File: config.mk
export PLATFORM = ihp-sg13g2
export DESIGN_NAME = jr_redirect_unit
export DESIGN_NICKNAME = d
export VERILOG_FILES = /design/src/rtl/jr_redirect_unit.sv
export SDC_FILE = /design/constraint.sdc
export NUM_CORES = 1
export LEC_CHECK = 0
export ABC_CLOCK_PERIOD_IN_PS = 1960
export BUFFER_PORTS_ARGS = -buffer_cell sg13g2_buf_2
export CAP_MARGIN = 5
export CORE_MARGIN = 20
export CORE_UTILIZATION = 54
export CTS_CLUSTER_DIAMETER = 50
export DETAILED_ROUTE_END_ITERATION = 12
export HOLD_SLACK_MARGIN = 0.02
export PLACE_DENSITY = 0.79
export SETUP_SLACK_MARGIN = 0.02
export SLEW_MARGIN = 20
export SYNTH_ARGS = -nofsm -noshare
export SYNTH_HDL_FRONTEND = slang
export SYNTH_SLANG_ARGS = --single-unit
File: constraint.sdc
create_clock -name clk -period 1.96 [get_ports clk]
set_input_delay 0.196 -clock clk [delete_from_list [all_inputs] [get_ports clk]]
set_output_delay 0.196 -clock clk [all_outputs]
set_load 0.01 [all_outputs]
File: src/rtl/jr_redirect_unit.sv
// Return-address stack with JR misprediction redirect/flush sequencing.
// Optional build macro JR_REDIRECT_STATS_EN adds a saturating mispredict counter.
module jr_redirect_unit #(
  parameter int unsigned DEPTH  = 8,
  parameter int unsigned ADDR_W = 32
) (
  input  logic              clk,
  input  logic              rst_n,
  input  logic              stall,
  input  logic              jal_valid,
  input  logic [ADDR_W-1:0] jal_pc,
  input  logic              jr_valid,
  input  logic [ADDR_W-1:0] jr_rs_value,
  output logic [ADDR_W-1:0] pred_pc,
  output logic              redirect_valid,
  output logic [ADDR_W-1:0] redirect_pc,
  output logic              flush_ifid,
  output logic              ras_empty,
  output logic              ras_full
`ifdef JR_REDIRECT_STATS_EN
  ,
  output logic [15:0]       mispredict_cnt
`endif
);

  localparam int unsigned PTR_W = $clog2(DEPTH);
  localparam int unsigned CNT_W = PTR_W + 1;

  localparam logic [1:0] IDLE     = 2'd0;
  localparam logic [1:0] REDIRECT = 2'd1;
  localparam logic [1:0] FLUSH    = 2'd2;

  logic [ADDR_W-1:0] mem_q [DEPTH];
  logic [PTR_W-1:0]  ptr_q, ptr_d, top_idx, wr_idx;
  logic [CNT_W-1:0]  cnt_q, cnt_d;
  logic [1:0]        state_q, state_d;
  logic              redirect_valid_q, redirect_valid_d;
  logic              flush_q, flush_d;
  logic [ADDR_W-1:0] redirect_pc_q, redirect_pc_d;
  logic [ADDR_W-1:0] top_val, push_val;
  logic              empty, full, pop_en, push_en;

  // ptr_q is the next free slot; the top entry sits one below it
  assign top_idx  = ptr_q - PTR_W'(1);
  assign top_val  = mem_q[top_idx];
  assign empty    = (cnt_q == '0);
  assign full     = (cnt_q == CNT_W'(DEPTH));
  assign push_val = jal_pc + ADDR_W'(4);

  assign pred_pc        = empty ? '0 : top_val;
  assign ras_empty      = empty;
  assign ras_full       = full;
  assign redirect_valid = redirect_valid_q;
  assign redirect_pc    = redirect_pc_q;
  assign flush_ifid     = flush_q;

  always_comb begin
    state_d       = state_q;
    ptr_d         = ptr_q;
    cnt_d         = cnt_q;
    redirect_pc_d = redirect_pc_q;
    pop_en        = 1'b0;
    push_en       = 1'b0;
    wr_idx        = ptr_q;
    if (!stall) begin
      case (state_q)
        IDLE: begin
          pop_en  = jr_valid && !empty;
          push_en = jal_valid;
          if (jr_valid && (empty || (top_val != jr_rs_value))) begin
            state_d       = REDIRECT;
            redirect_pc_d = jr_rs_value;
          end
        end
        REDIRECT: state_d = FLUSH;
        default:  state_d = IDLE;
      endcase
      // pop-then-push in one cycle replaces the top entry in place
      if (pop_en && push_en) begin
        wr_idx = top_idx;
      end else if (pop_en) begin
        ptr_d = top_idx;
        cnt_d = cnt_q - CNT_W'(1);
      end else if (push_en) begin
        ptr_d = ptr_q + PTR_W'(1);
        if (!full) cnt_d = cnt_q + CNT_W'(1);
      end
    end
    redirect_valid_d = (state_d == REDIRECT);
    flush_d          = (state_d != IDLE);
  end

  always_ff @(posedge clk or negedge rst_n) begin
    if (!rst_n) begin
      state_q          <= IDLE;
      ptr_q            <= '0;
      cnt_q            <= '0;
      redirect_valid_q <= 1'b0;
      flush_q          <= 1'b0;
      redirect_pc_q    <= '0;
    end else begin
      state_q          <= state_d;
      ptr_q            <= ptr_d;
      cnt_q            <= cnt_d;
      redirect_valid_q <= redirect_valid_d;
      flush_q          <= flush_d;
      redirect_pc_q    <= redirect_pc_d;
    end
  end

  // Entries are only visible through cnt_q, so they carry no reset
  always_ff @(posedge clk) begin
    if (push_en) mem_q[wr_idx] <= push_val;
  end

`ifdef JR_REDIRECT_STATS_EN
  logic [15:0] mis_cnt_q;

  always_ff @(posedge clk or negedge rst_n) begin
    if (!rst_n) begin
      mis_cnt_q <= '0;
    end else if ((state_q == IDLE) && (state_d == REDIRECT) && (mis_cnt_q != 16'hFFFF)) begin
      mis_cnt_q <= mis_cnt_q + 16'd1;
    end
  end

  assign mispredict_cnt = mis_cnt_q;
`endif

endmodule
==> results of run 1 <==
## sequential cells by signal, summed over array words and instances, names as in the netlist
name            count
cnt_q               4
mem_q             256
redirect_valid      1
redirect_pc        32
ptr_q               3
state_q             2
flush_ifid          1
## repair_timing
action | in CTS | in global routing
resized for setup | 41 | 43
setup endpoints to repair | 106 | 155
setup buffers | 13 | 12
pin swaps | 11 | 12
## power by group
group / switching [mW] / internal, mW / total (mW)
Combinational: 5.16 / 5.00 / 10.2
Clock: 2.00 / 4.16 / 6.17
Sequential: 1.11 / 12.0 / 13.1
## per-stage QoR
step / setup slack (ns) / util / setup TNS [ns] / total power, mW
after floorplan: 0.0397 / - / 0 / 18.5
after global placement: -0.173 / 0.650 / -6.06 / 22.1
after detailed placement: -0.188 / 0.650 / -7.15 / 22.4
after CTS: 0.00429 / 0.713 / 0 / 29.0
after global routing: -0.161 / 0.718 / -5.05 / 30.6
final: -0.0566 / 0.718 / -1.46 / 29.5
## cells by family after synthesis
logic type	count (synthesis)	share of synthesized area
other	1	0.000266
XOR/XNOR	79	0.0420
AND/OR/NAND/NOR	485	0.143
buffers and inverters	141	0.0413
flip-flops	299	0.536
multiplexers	132	0.125
AO/OA/AOI/OAI	332	0.113
## worst max-delay path: stages (launching register included)
cell and delay (ns):
dfrbpq_2 0.22, buf_16 0.10, buf_16 0.08, buf_16 0.07, buf_1 0.08, mux4_1 0.22
xnor2_1 0.20, nand4_1 0.20, o21ai_1 0.07, nand4_1 0.15, nor3_2 0.11, nor3_2 0.06
buf_8 0.10, buf_8 0.09, mux2_1 0.14
## path summary, 6_finish.rpt
check / from / to / slack [ns]
hold reg to reg: mem_q[4][22] / mem_q[4][22] / 0.28
setup / recovery: ptr_q[1] / redirect_pc[1] / -0.06
setup reg to reg: ptr_q[1] / redirect_pc[1] / -0.06
max in group asynchronous: rst_n / ptr_q[2] / 1.33
min in group asynchronous: rst_n / redirect_pc[30] / 0.10
hold / removal: jr_rs_value[14] / redirect_pc[14] / 0.08
## metal layers
| layer | GRT usage | vias to the layer above | wire (um) |
|---|---|---|---|
| Metal1 | - | 6337 | - |
| Metal2 | 0.300 | 6067 | 32500 |
| Metal5 | 0 | - | 142 |
| Metal4 | 0.00563 | 15 | 4020 |
| Metal3 | 0.183 | 519 | 28100 |
## layout make-up
| cell class | instances | area [sq um] | share of cell area |
|---|---|---|---|
| tie cells | 256 | 1860 | 0.0525 |
| flip-flops and latches | 299 | 14700 | 0.414 |
| inverters | 26 | 151 | 0.00426 |
| clock inverters | 14 | 96.2 | 0.00272 |
| repair buffers | 412 | 4360 | 0.123 |
| multi-input cells | 1028 | 11700 | 0.331 |
| clock buffers | 62 | 2550 | 0.0721 |
## cell usage after synthesis (6+ instances only)
master    instances
a21oi_1         135
a22oi_1          17
and2_1           22
buf_1            84
buf_2            21
buf_4             8
dfrbpq_1        299
inv_1            25
mux2_1           81
mux4_1           51
nand2_1         222
nand2b_1          9
nand3_1          22
nand3b_1          7
nand4_1          10
nor2_1          131
nor2b_1          19
nor3_1           13
nor4_1           10
o21ai_1         173
or2_1             6
xnor2_1          31
xor2_1           48
## placed cells by master (no fill, tap or decap), types with 7 or more instances in the layout
master | Yosys | final
nor2b_1 | 19 | 17
nor2_1 | 131 | 127
buf_4 | 8 | 25
nand4_1 | 10 | 10
buf_8 | 1 | 46
inv_1 | 25 | 30
mux4_1 | 51 | 51
buf_1 | 84 | 163
xor2_1 | 48 | 48
tiehi | 1 | 256
nand3b_1 | 7 | 7
a21oi_2 | 0 | 7
buf_2 | 21 | 182
a21oi_1 | 135 | 128
mux2_1 | 81 | 81
nand2b_1 | 9 | 8
inv_2 | 1 | 7
xnor2_1 | 31 | 31
nor3_1 | 13 | 8
nor4_2 | 2 | 8
o21ai_1 | 173 | 173
nand2_1 | 222 | 219
nand3_1 | 22 | 22
a22oi_1 | 17 | 17
buf_16 | 1 | 58
dfrbpq_1 | 299 | 296
and2_1 | 22 | 21
==> reports/qor.yml, run 1 <==
run_status:
  status: "finished with violations"
  violations: "setup timing"
sta:
  setup_viol: 35
  period_needed_ns: 2.02
  hold_slack_ns: 0.0761
  fin_skew_ns: 0.0118
  setup_slack_ns: -0.0566
  hold_viol: 0
  max_freq_mhz: 496
  drv_fanout: 0
  fin_crit_sh: 1.03
  slew_viol_final: 0
  slew_headroom: 0.785
  worst_slew_pin_slew_ns: 0.538
  rsz0062_at_grt: "true"
placement:
  portBuffers: 136
  dpl.cell_count: 1997
  dpl_cell_area_sq_mm: 0.0320
  dp_hpwl_mm: 48.8
  gp_congestion: 0.516
floorplanning:
  io_pins: 137
  core_area_sq_mm: 0.0493
  start_util: 0.555
  dieArea_sq_mm: 0.0702
  placementRows: 58
  dieWidth_um: 265
  die_y_um: 265
  n_tap_cell: 0
synth:
  ys.flop_type: "dfrbpq_1"
  synth_seq_area_share: 0.536
  ys_types: 35
  synth_top_area_frac: 0.536
  syn-cell-area_sq_mm: 0.0273
  synth_top_area_cell: "dfrbpq_1"
  synth.area.top_cells: "dfrbpq_1 (54%), mux4_1 (7.1%), nand2_1 (5.9%)"
  syn_avg_cell_area_sq_um: 18.6
  ys_ff_latch: 299
  synthCells: 1469
  synth.yosys.warnings: 1
layout:
  num_antenna_cells: 0
  finalNetCount: 2144
  postLayoutCellArea_sq_mm: 0.0354
  layout-drive-gt1-share: 0.171
  fillers: 1965
  instances_no_fill: 2097
  synthToLayoutAreaGrowth_pct: 29.5
cts:
  cts_sinks: 299
  cts_root_buf: "buf_8"
  clk_pin_slew_ns: 0.03
  h-tree-depth: 3
  cts_max_path_buffers: 3
  clk_latency_ns: 0.32
  tritoncts: "built"
  numCtsBuffers: 52
  holdBufCountCts: 0
grt:
  track_usage: 0.119
  antenna_found_initial: 0
  grt_pass1_vias: 12827
  grt-ovfl-total: 0
  grt_max_degree: 9
  grt_pass1_wl_mm: 96.2
worst_setup_path:
  crit_fanout: 8
  critical_path_class: "reg2reg"
  crit_arrival_ns: 2.22
  crit_path_end_kind: "flip-flop"
  start_kind: "flip-flop"
  cp.required_ns: 2.16
  r2r_cells: 14
route:
  first_pass_iters: 5
  viasPerCell: 6.17
  num_vias: 12938
  routedWlPerCell_um: 30.9
  final_antenna_net_count: 0
  wl_mm: 64.7
  drt_iter0_drc: 1031
  drc: 0
power_and_ir_drop:
  leakagePower_nw: 1180
  p_per_area_mw_per_mm2: 833
  peakVddDrop_mv: 17.6
job:
  cap_violations: 0
hold_path:
  hold_class: "in2reg"
  worstHoldPathCells: 2
(Power assumes the default switching activity.)
==> inputs of run 2 (changes only) <==
--- a/config.mk
+++ b/config.mk
@@ -9,11 +9,11 @@
 export BUFFER_PORTS_ARGS = -buffer_cell sg13g2_buf_2
 export CAP_MARGIN = 5
 export CORE_MARGIN = 20
-export CORE_UTILIZATION = 54
+export CORE_UTILIZATION = 45
 export CTS_CLUSTER_DIAMETER = 50
 export DETAILED_ROUTE_END_ITERATION = 12
 export HOLD_SLACK_MARGIN = 0.02
-export PLACE_DENSITY = 0.79
+export PLACE_DENSITY = 0.67
 export SETUP_SLACK_MARGIN = 0.02
 export SLEW_MARGIN = 20
 export SYNTH_ARGS = -nofsm -noshare
==> reports/qor.yml, run 2 (synthesized netlist as in run 1, its figures left out) <==
run_status:
  status: "finished with violations"
  violations: "setup timing"
grt:
  gr-usage-metal2: 0.227
  grt_pass1_wl_mm: 91.9
  grt_pass1_vias: 12780
  use_metal3: 0.163
  top_usage_layer: "Metal2"
  grt-ovfl-total: 0
  antenna_found_initial: 0
  gr-usage-metal4: 0.00380
  track_usage: 0.0968
  grt_max_degree: 9
sta:
  timing.setup.tns_ns: -1.55
  hold_slack_ns: 0.0873
  worst_slew_pin_slew_ns: 0.451
  period_needed_ns: 2.03
  fin_skew_ns: 0.00909
  setup_viol: 33
  setup_slack_ns: -0.0677
  max_freq_mhz: 493
  hold_viol: 0
  rsz0062_at_grt: "true"
  fin_crit_sh: 1.03
  slew_viol_final: 0
  slew_headroom: 0.820
  drv_fanout: 0
power_and_ir_drop:
  leakagePower_nw: 1750
  p_comb_frac: 0.348
  p_int_mw: 21.5
  peakVddDrop_mv: 17.7
  power_mw: 29.6
  p_per_area_mw_per_mm2: 826
  clock_power_share: 0.210
  p_switching_mw: 8.09
  switching_share: 0.274
  seqPwrFrac: 0.442
worst_setup_path:
  critical_path_class: "reg2reg"
  startpoint: "ptr_q[0]"
  r2r_slack_ns: -0.07
  cp.required_ns: 2.16
  crit_fanout: 7
  reg2reg_to: "redirect_pc[23]"
  start_kind: "flip-flop"
  crit_chain: "buf_16, buf_1, inv_4, buf_4, buf_2, a21oi_1, a221oi_1, a22oi_1, or4_1, nor3_2, nor3_2, buf_8, buf_16, mux2_1"
  r2r_cells: 14
  crit_path_end_kind: "flip-flop"
  cp_slowest_cell: "or4_1"
  crit_path_max_incr_delay_ns: 0.24
  crit_arrival_ns: 2.23
  timing.rr.start: "ptr_q[0]"
cts:
  cts_max_path_buffers: 3
  numCtsBuffers: 53
  h-tree-depth: 3
  cts_root_buf: "buf_8"
  clk_pin_slew_ns: 0.03
  holdBufCountCts: 0
  tritoncts: "built"
  clk_latency_ns: 0.32
  cts_sinks: 299
route:
  drt_iter0_drc: 598
  wl_mm: 61.6
  routedWlPerCell_um: 28.8
  final_antenna_net_count: 0
  viasPerCell: 5.79
  first_pass_iters: 5
  num_vias: 12401
  drc: 0
layout:
  instances_no_fill: 2140
  final_common_cell: "dfrbpq_1"
  num_antenna_cells: 0
  seqCellArea_sq_mm: 0.0147
  largest-register: "mem_q"
  largest_register_ffs: 256
  multiInputGateArea_sq_mm: 0.0117
  synthToLayoutAreaGrowth_pct: 31.0
  layout-drive-gt1-share: 0.163
  finish.utilization: 0.602
  final_cell_mix: "dfrbpq_1 (297), tiehi (256), nand2_1 (218), buf_1 (211)"
  postLayoutCellArea_sq_mm: 0.0358
  fillers: 2980
  finalNetCount: 2187
placement:
  dpl_cell_area_sq_mm: 0.0323
  dp_hpwl_mm: 48.5
  portBuffers: 136
  pre_cts_ws_ns: -0.380
  dpl.cell_count: 2033
  gp_congestion: 0.521
floorplanning:
  n_tap_cell: 0
  io_pins: 137
  dieArea_sq_mm: 0.0820
  start_util: 0.459
  placementRows: 64
  dieWidth_um: 286
  core_area_sq_mm: 0.0595
  die_y_um: 286
hold_path:
  worstHoldPathCells: 2
  hp-start: "stall"
  hold-path-endpoint: "state_q[1]"
  hold_class: "in2reg"
job:
  cap_violations: 0
==> run 2: how the worst max path moves through the flow <==
stage          slack (ns)  depth (start not counted)               to
4_1_cts             -0.06                         13  redirect_pc[23]
6_report            -0.07                         14  redirect_pc[23]
3_3_place_gp        -0.26                         14     mem_q[5][31]
3_5_place_dp        -0.38                         15  redirect_pc[22]
5_1_grt             -0.16                         15  redirect_pc[23]
2_1_floorplan        0.04                         12     mem_q[1][31]
==> run 2: area by class of cell <==
type,count,area share
Clock buffer,62,0.0719
Clock inverter,15,0.00299
Inverter,26,0.00416
Multi-Input combinational cell,1028,0.327
Sequential cell,299,0.409
Tie cell,256,0.0519
Timing Repair Buffer,454,0.133
==> run 2: timing repair <==
| item | CTS | global route |
|---|---|---|
| setup endpoints to repair | 147 | 164 |
| setup buffers | 26 | 11 |
| gates cloned | 0 | 0 |
| pin swaps | 18 | 27 |
| gates resized for setup | 46 | 37 |
==> run 2: critical path: cells and delay by family (launching register included) <==
family	cells	cell delay, ns
buffers and inverters	7	0.73
AND/OR/NAND/NOR	3	0.43
AO/OA/AOI/OAI	3	0.40
flip-flops	1	0.21
multiplexers	1	0.14
==> run 2: power groups by stage <==
stage          clock network [mW]  registers (mW)  logic [mW]
5_1_grt                      6.43            13.3        11.1
3_3_place_gp                    0            13.1        9.34
6_report                     6.20            13.1        10.3
4_1_cts                      6.21            13.1        9.99
2_1_floorplan                   0            12.7        5.78
3_5_place_dp                    0            13.1        9.52
==> run 2: layer usage <==
| metal | up-vias | routed length [um] |
|---|---|---|
| Metal5 | - | 49 |
| Metal4 | 2 | 1910 |
| Metal3 | 276 | 29100 |
| Metal2 | 5673 | 30500 |
| Metal1 | 6450 | - |
==> inputs of run 3 (changes only) <==
--- a/config.mk
+++ b/config.mk
@@ -14,7 +14,7 @@
 export DETAILED_ROUTE_END_ITERATION = 12
 export HOLD_SLACK_MARGIN = 0.02
 export PLACE_DENSITY = 0.67
-export SETUP_SLACK_MARGIN = 0.02
+export SETUP_SLACK_MARGIN = 0.15
 export SLEW_MARGIN = 20
 export SYNTH_ARGS = -nofsm -noshare
 export SYNTH_HDL_FRONTEND = slang
==> reports/qor.yml, run 3 (synthesized netlist as in run 1, its figures left out) <==
run_status:
  status: "finished with violations"
  violations: "setup timing"
cts:
  tritoncts: "built"
  clk_latency_ns: 0.33
  cts_sinks: 299
  h-tree-depth: 3
  cts_root_buf: "buf_8"
  cts_max_path_buffers: 3
  clk_pin_slew_ns: 0.03
  numCtsBuffers: 53
floorplanning:
  placementRows: 64
  core_area_sq_mm: 0.0595
  dieArea_sq_mm: 0.0820
  die_y_um: 286
  io_pins: 137
  n_tap_cell: 0
  dieWidth_um: 286
  start_util: 0.459
grt:
  grt_pass1_wl_mm: 91.9
  grt_pass1_vias: 12849
  grt-ovfl-total: 0
  track_usage: 0.0967
  grt_max_degree: 9
  antenna_found_initial: 0
sta:
  slew_viol_final: 0
  period_needed_ns: 2.04
  worst_slew_pin_slew_ns: 0.560
  drv_fanout: 0
  hold_slack_ns: 0.0808
  slew_headroom: 0.776
  fin_crit_sh: 1.04
  rsz0062_at_grt: "true"
  setup_viol: 35
  fin_skew_ns: 0.0115
  setup_slack_ns: -0.0822
  max_freq_mhz: 490
  timing.setup.tns_ns: -2.10
  hold_viol: 0
hold_path:
  hold_class: "in2async"
layout:
  layout-drive-gt1-share: 0.243
  final_common_cell: "dfrbpq_1"
  largest_register_ffs: 256
  synthToLayoutAreaGrowth_pct: 38.0
  instances_no_fill: 2165
  num_antenna_cells: 0
  largest-register: "mem_q"
  finalNetCount: 2210
  final_cell_mix: "dfrbpq_1 (297), tiehi (256), buf_2 (201), nand2_1 (189), o21ai_1 (173)"
worst_setup_path:
  crit_fanout: 8
  crit_path_end_kind: "flip-flop"
  timing.rr.start: "ptr_q[1]"
  start_kind: "flip-flop"
  critical_path_class: "reg2reg"
  r2r_cells: 13
  reg2reg_to: "redirect_pc[6]"
  crit_arrival_ns: 2.24
  r2r_slack_ns: -0.08
  cp.required_ns: 2.16
power_and_ir_drop:
  p_switching_mw: 8.55
  seqPwrFrac: 0.423
  p_comb_frac: 0.370
  p_per_area_mw_per_mm2: 821
  switching_share: 0.276
  power_mw: 31.0
  leakagePower_nw: 1700
  peakVddDrop_mv: 23.5
  clock_power_share: 0.207
  p_int_mw: 22.4
route:
  num_vias: 12646
  wl_mm: 63.1
  drt_iter0_drc: 764
  final_antenna_net_count: 0
  viasPerCell: 5.84
  drc: 0
  first_pass_iters: 5
  routedWlPerCell_um: 29.1
job:
  cap_violations: 0
placement:
  dp_hpwl_mm: 48.4
  gp_congestion: 0.519
  dpl.cell_count: 2038
  portBuffers: 136
[run 3: cell count changes in the layout (fill, tap and decap cells not counted), sizes merged]
cell  delta
buf     +28
inv      -3
[run 3: worst max-delay path by stage]
| stage | slack, ns | endpoint | start |
|---|---|---|---|
| floorplan | 0.1 | mem_q[1][31] | jal_pc[2] |
| global placement | -0.27 | mem_q[1][30] | jal_pc[5] |
| detailed placement | -0.30 | mem_q[5][30] | jal_pc[5] |
| CTS | -0.08 | redirect_pc[6] | ptr_q[1] |
| global route | -0.20 | redirect_pc[6] | ptr_q[1] |
| finish | -0.08 | redirect_pc[6] | ptr_q[1] |
[run 3: power by group through the flow]
stage	Clock, mW	Sequential [mW]	Combinational, mW
2_1_floorplan	0	12.7	5.88
3_3_place_gp	0	13.0	9.36
3_5_place_dp	0	13.1	9.55
4_1_cts	6.41	13.1	10.3
5_1_grt	6.64	13.3	12.3
6_report	6.41	13.1	11.5
[run 3: metal layers]
layer,wire length [um],GRT usage,part of all wire,up-vias
Metal5,10,0,0.00016,-
Metal4,2060,0.00111,0.033,2
Metal3,29300,0.165,0.46,304
Metal2,31700,0.227,0.50,5842
Metal1,-,-,-,6498
[run 3: critical path, stage by stage, from the launching register on]
cell	delay [ns]
dfrbpq_2	0.23
buf_16	0.11
buf_16	0.08
mux4_1	0.26
xor2_1	0.12
nor4_1	0.17
buf_2	0.13
a22oi_1	0.09
or4_1	0.21
nor3_2	0.12
nor3_2	0.08
buf_8	0.11
buf_8	0.08
mux2_1	0.14
[run 3: timing repair]
action,4_1_cts,5_1_grt
endpoints found under the setup margin,259,270
setup buffers,19,29
pin swaps,41,51
hold buffers,0,0
resized for setup,101,200
cloned,0,0
[run 3: cell type report]
type | count | area (sq um)
multi-input combinational | 1028 | 12200
clock buffer | 67 | 2690
fill | 2778 | 21800
inverter | 26 | 172
sequential | 299 | 14700
tie | 256 | 1860
timing repair buffer | 477 | 6100
clock inverter | 12 | 74.4
[run 3: stage by stage]
step	utilization	area, sq um	setup WS [ns]
CTS	0.607	36100	-0.0760
global route	0.634	37700	-0.198
detailed placement	0.546	32500	-0.298
finish	0.634	37700	-0.0822
global placement	0.546	32500	-0.267
floorplan	-	29300	0.0979
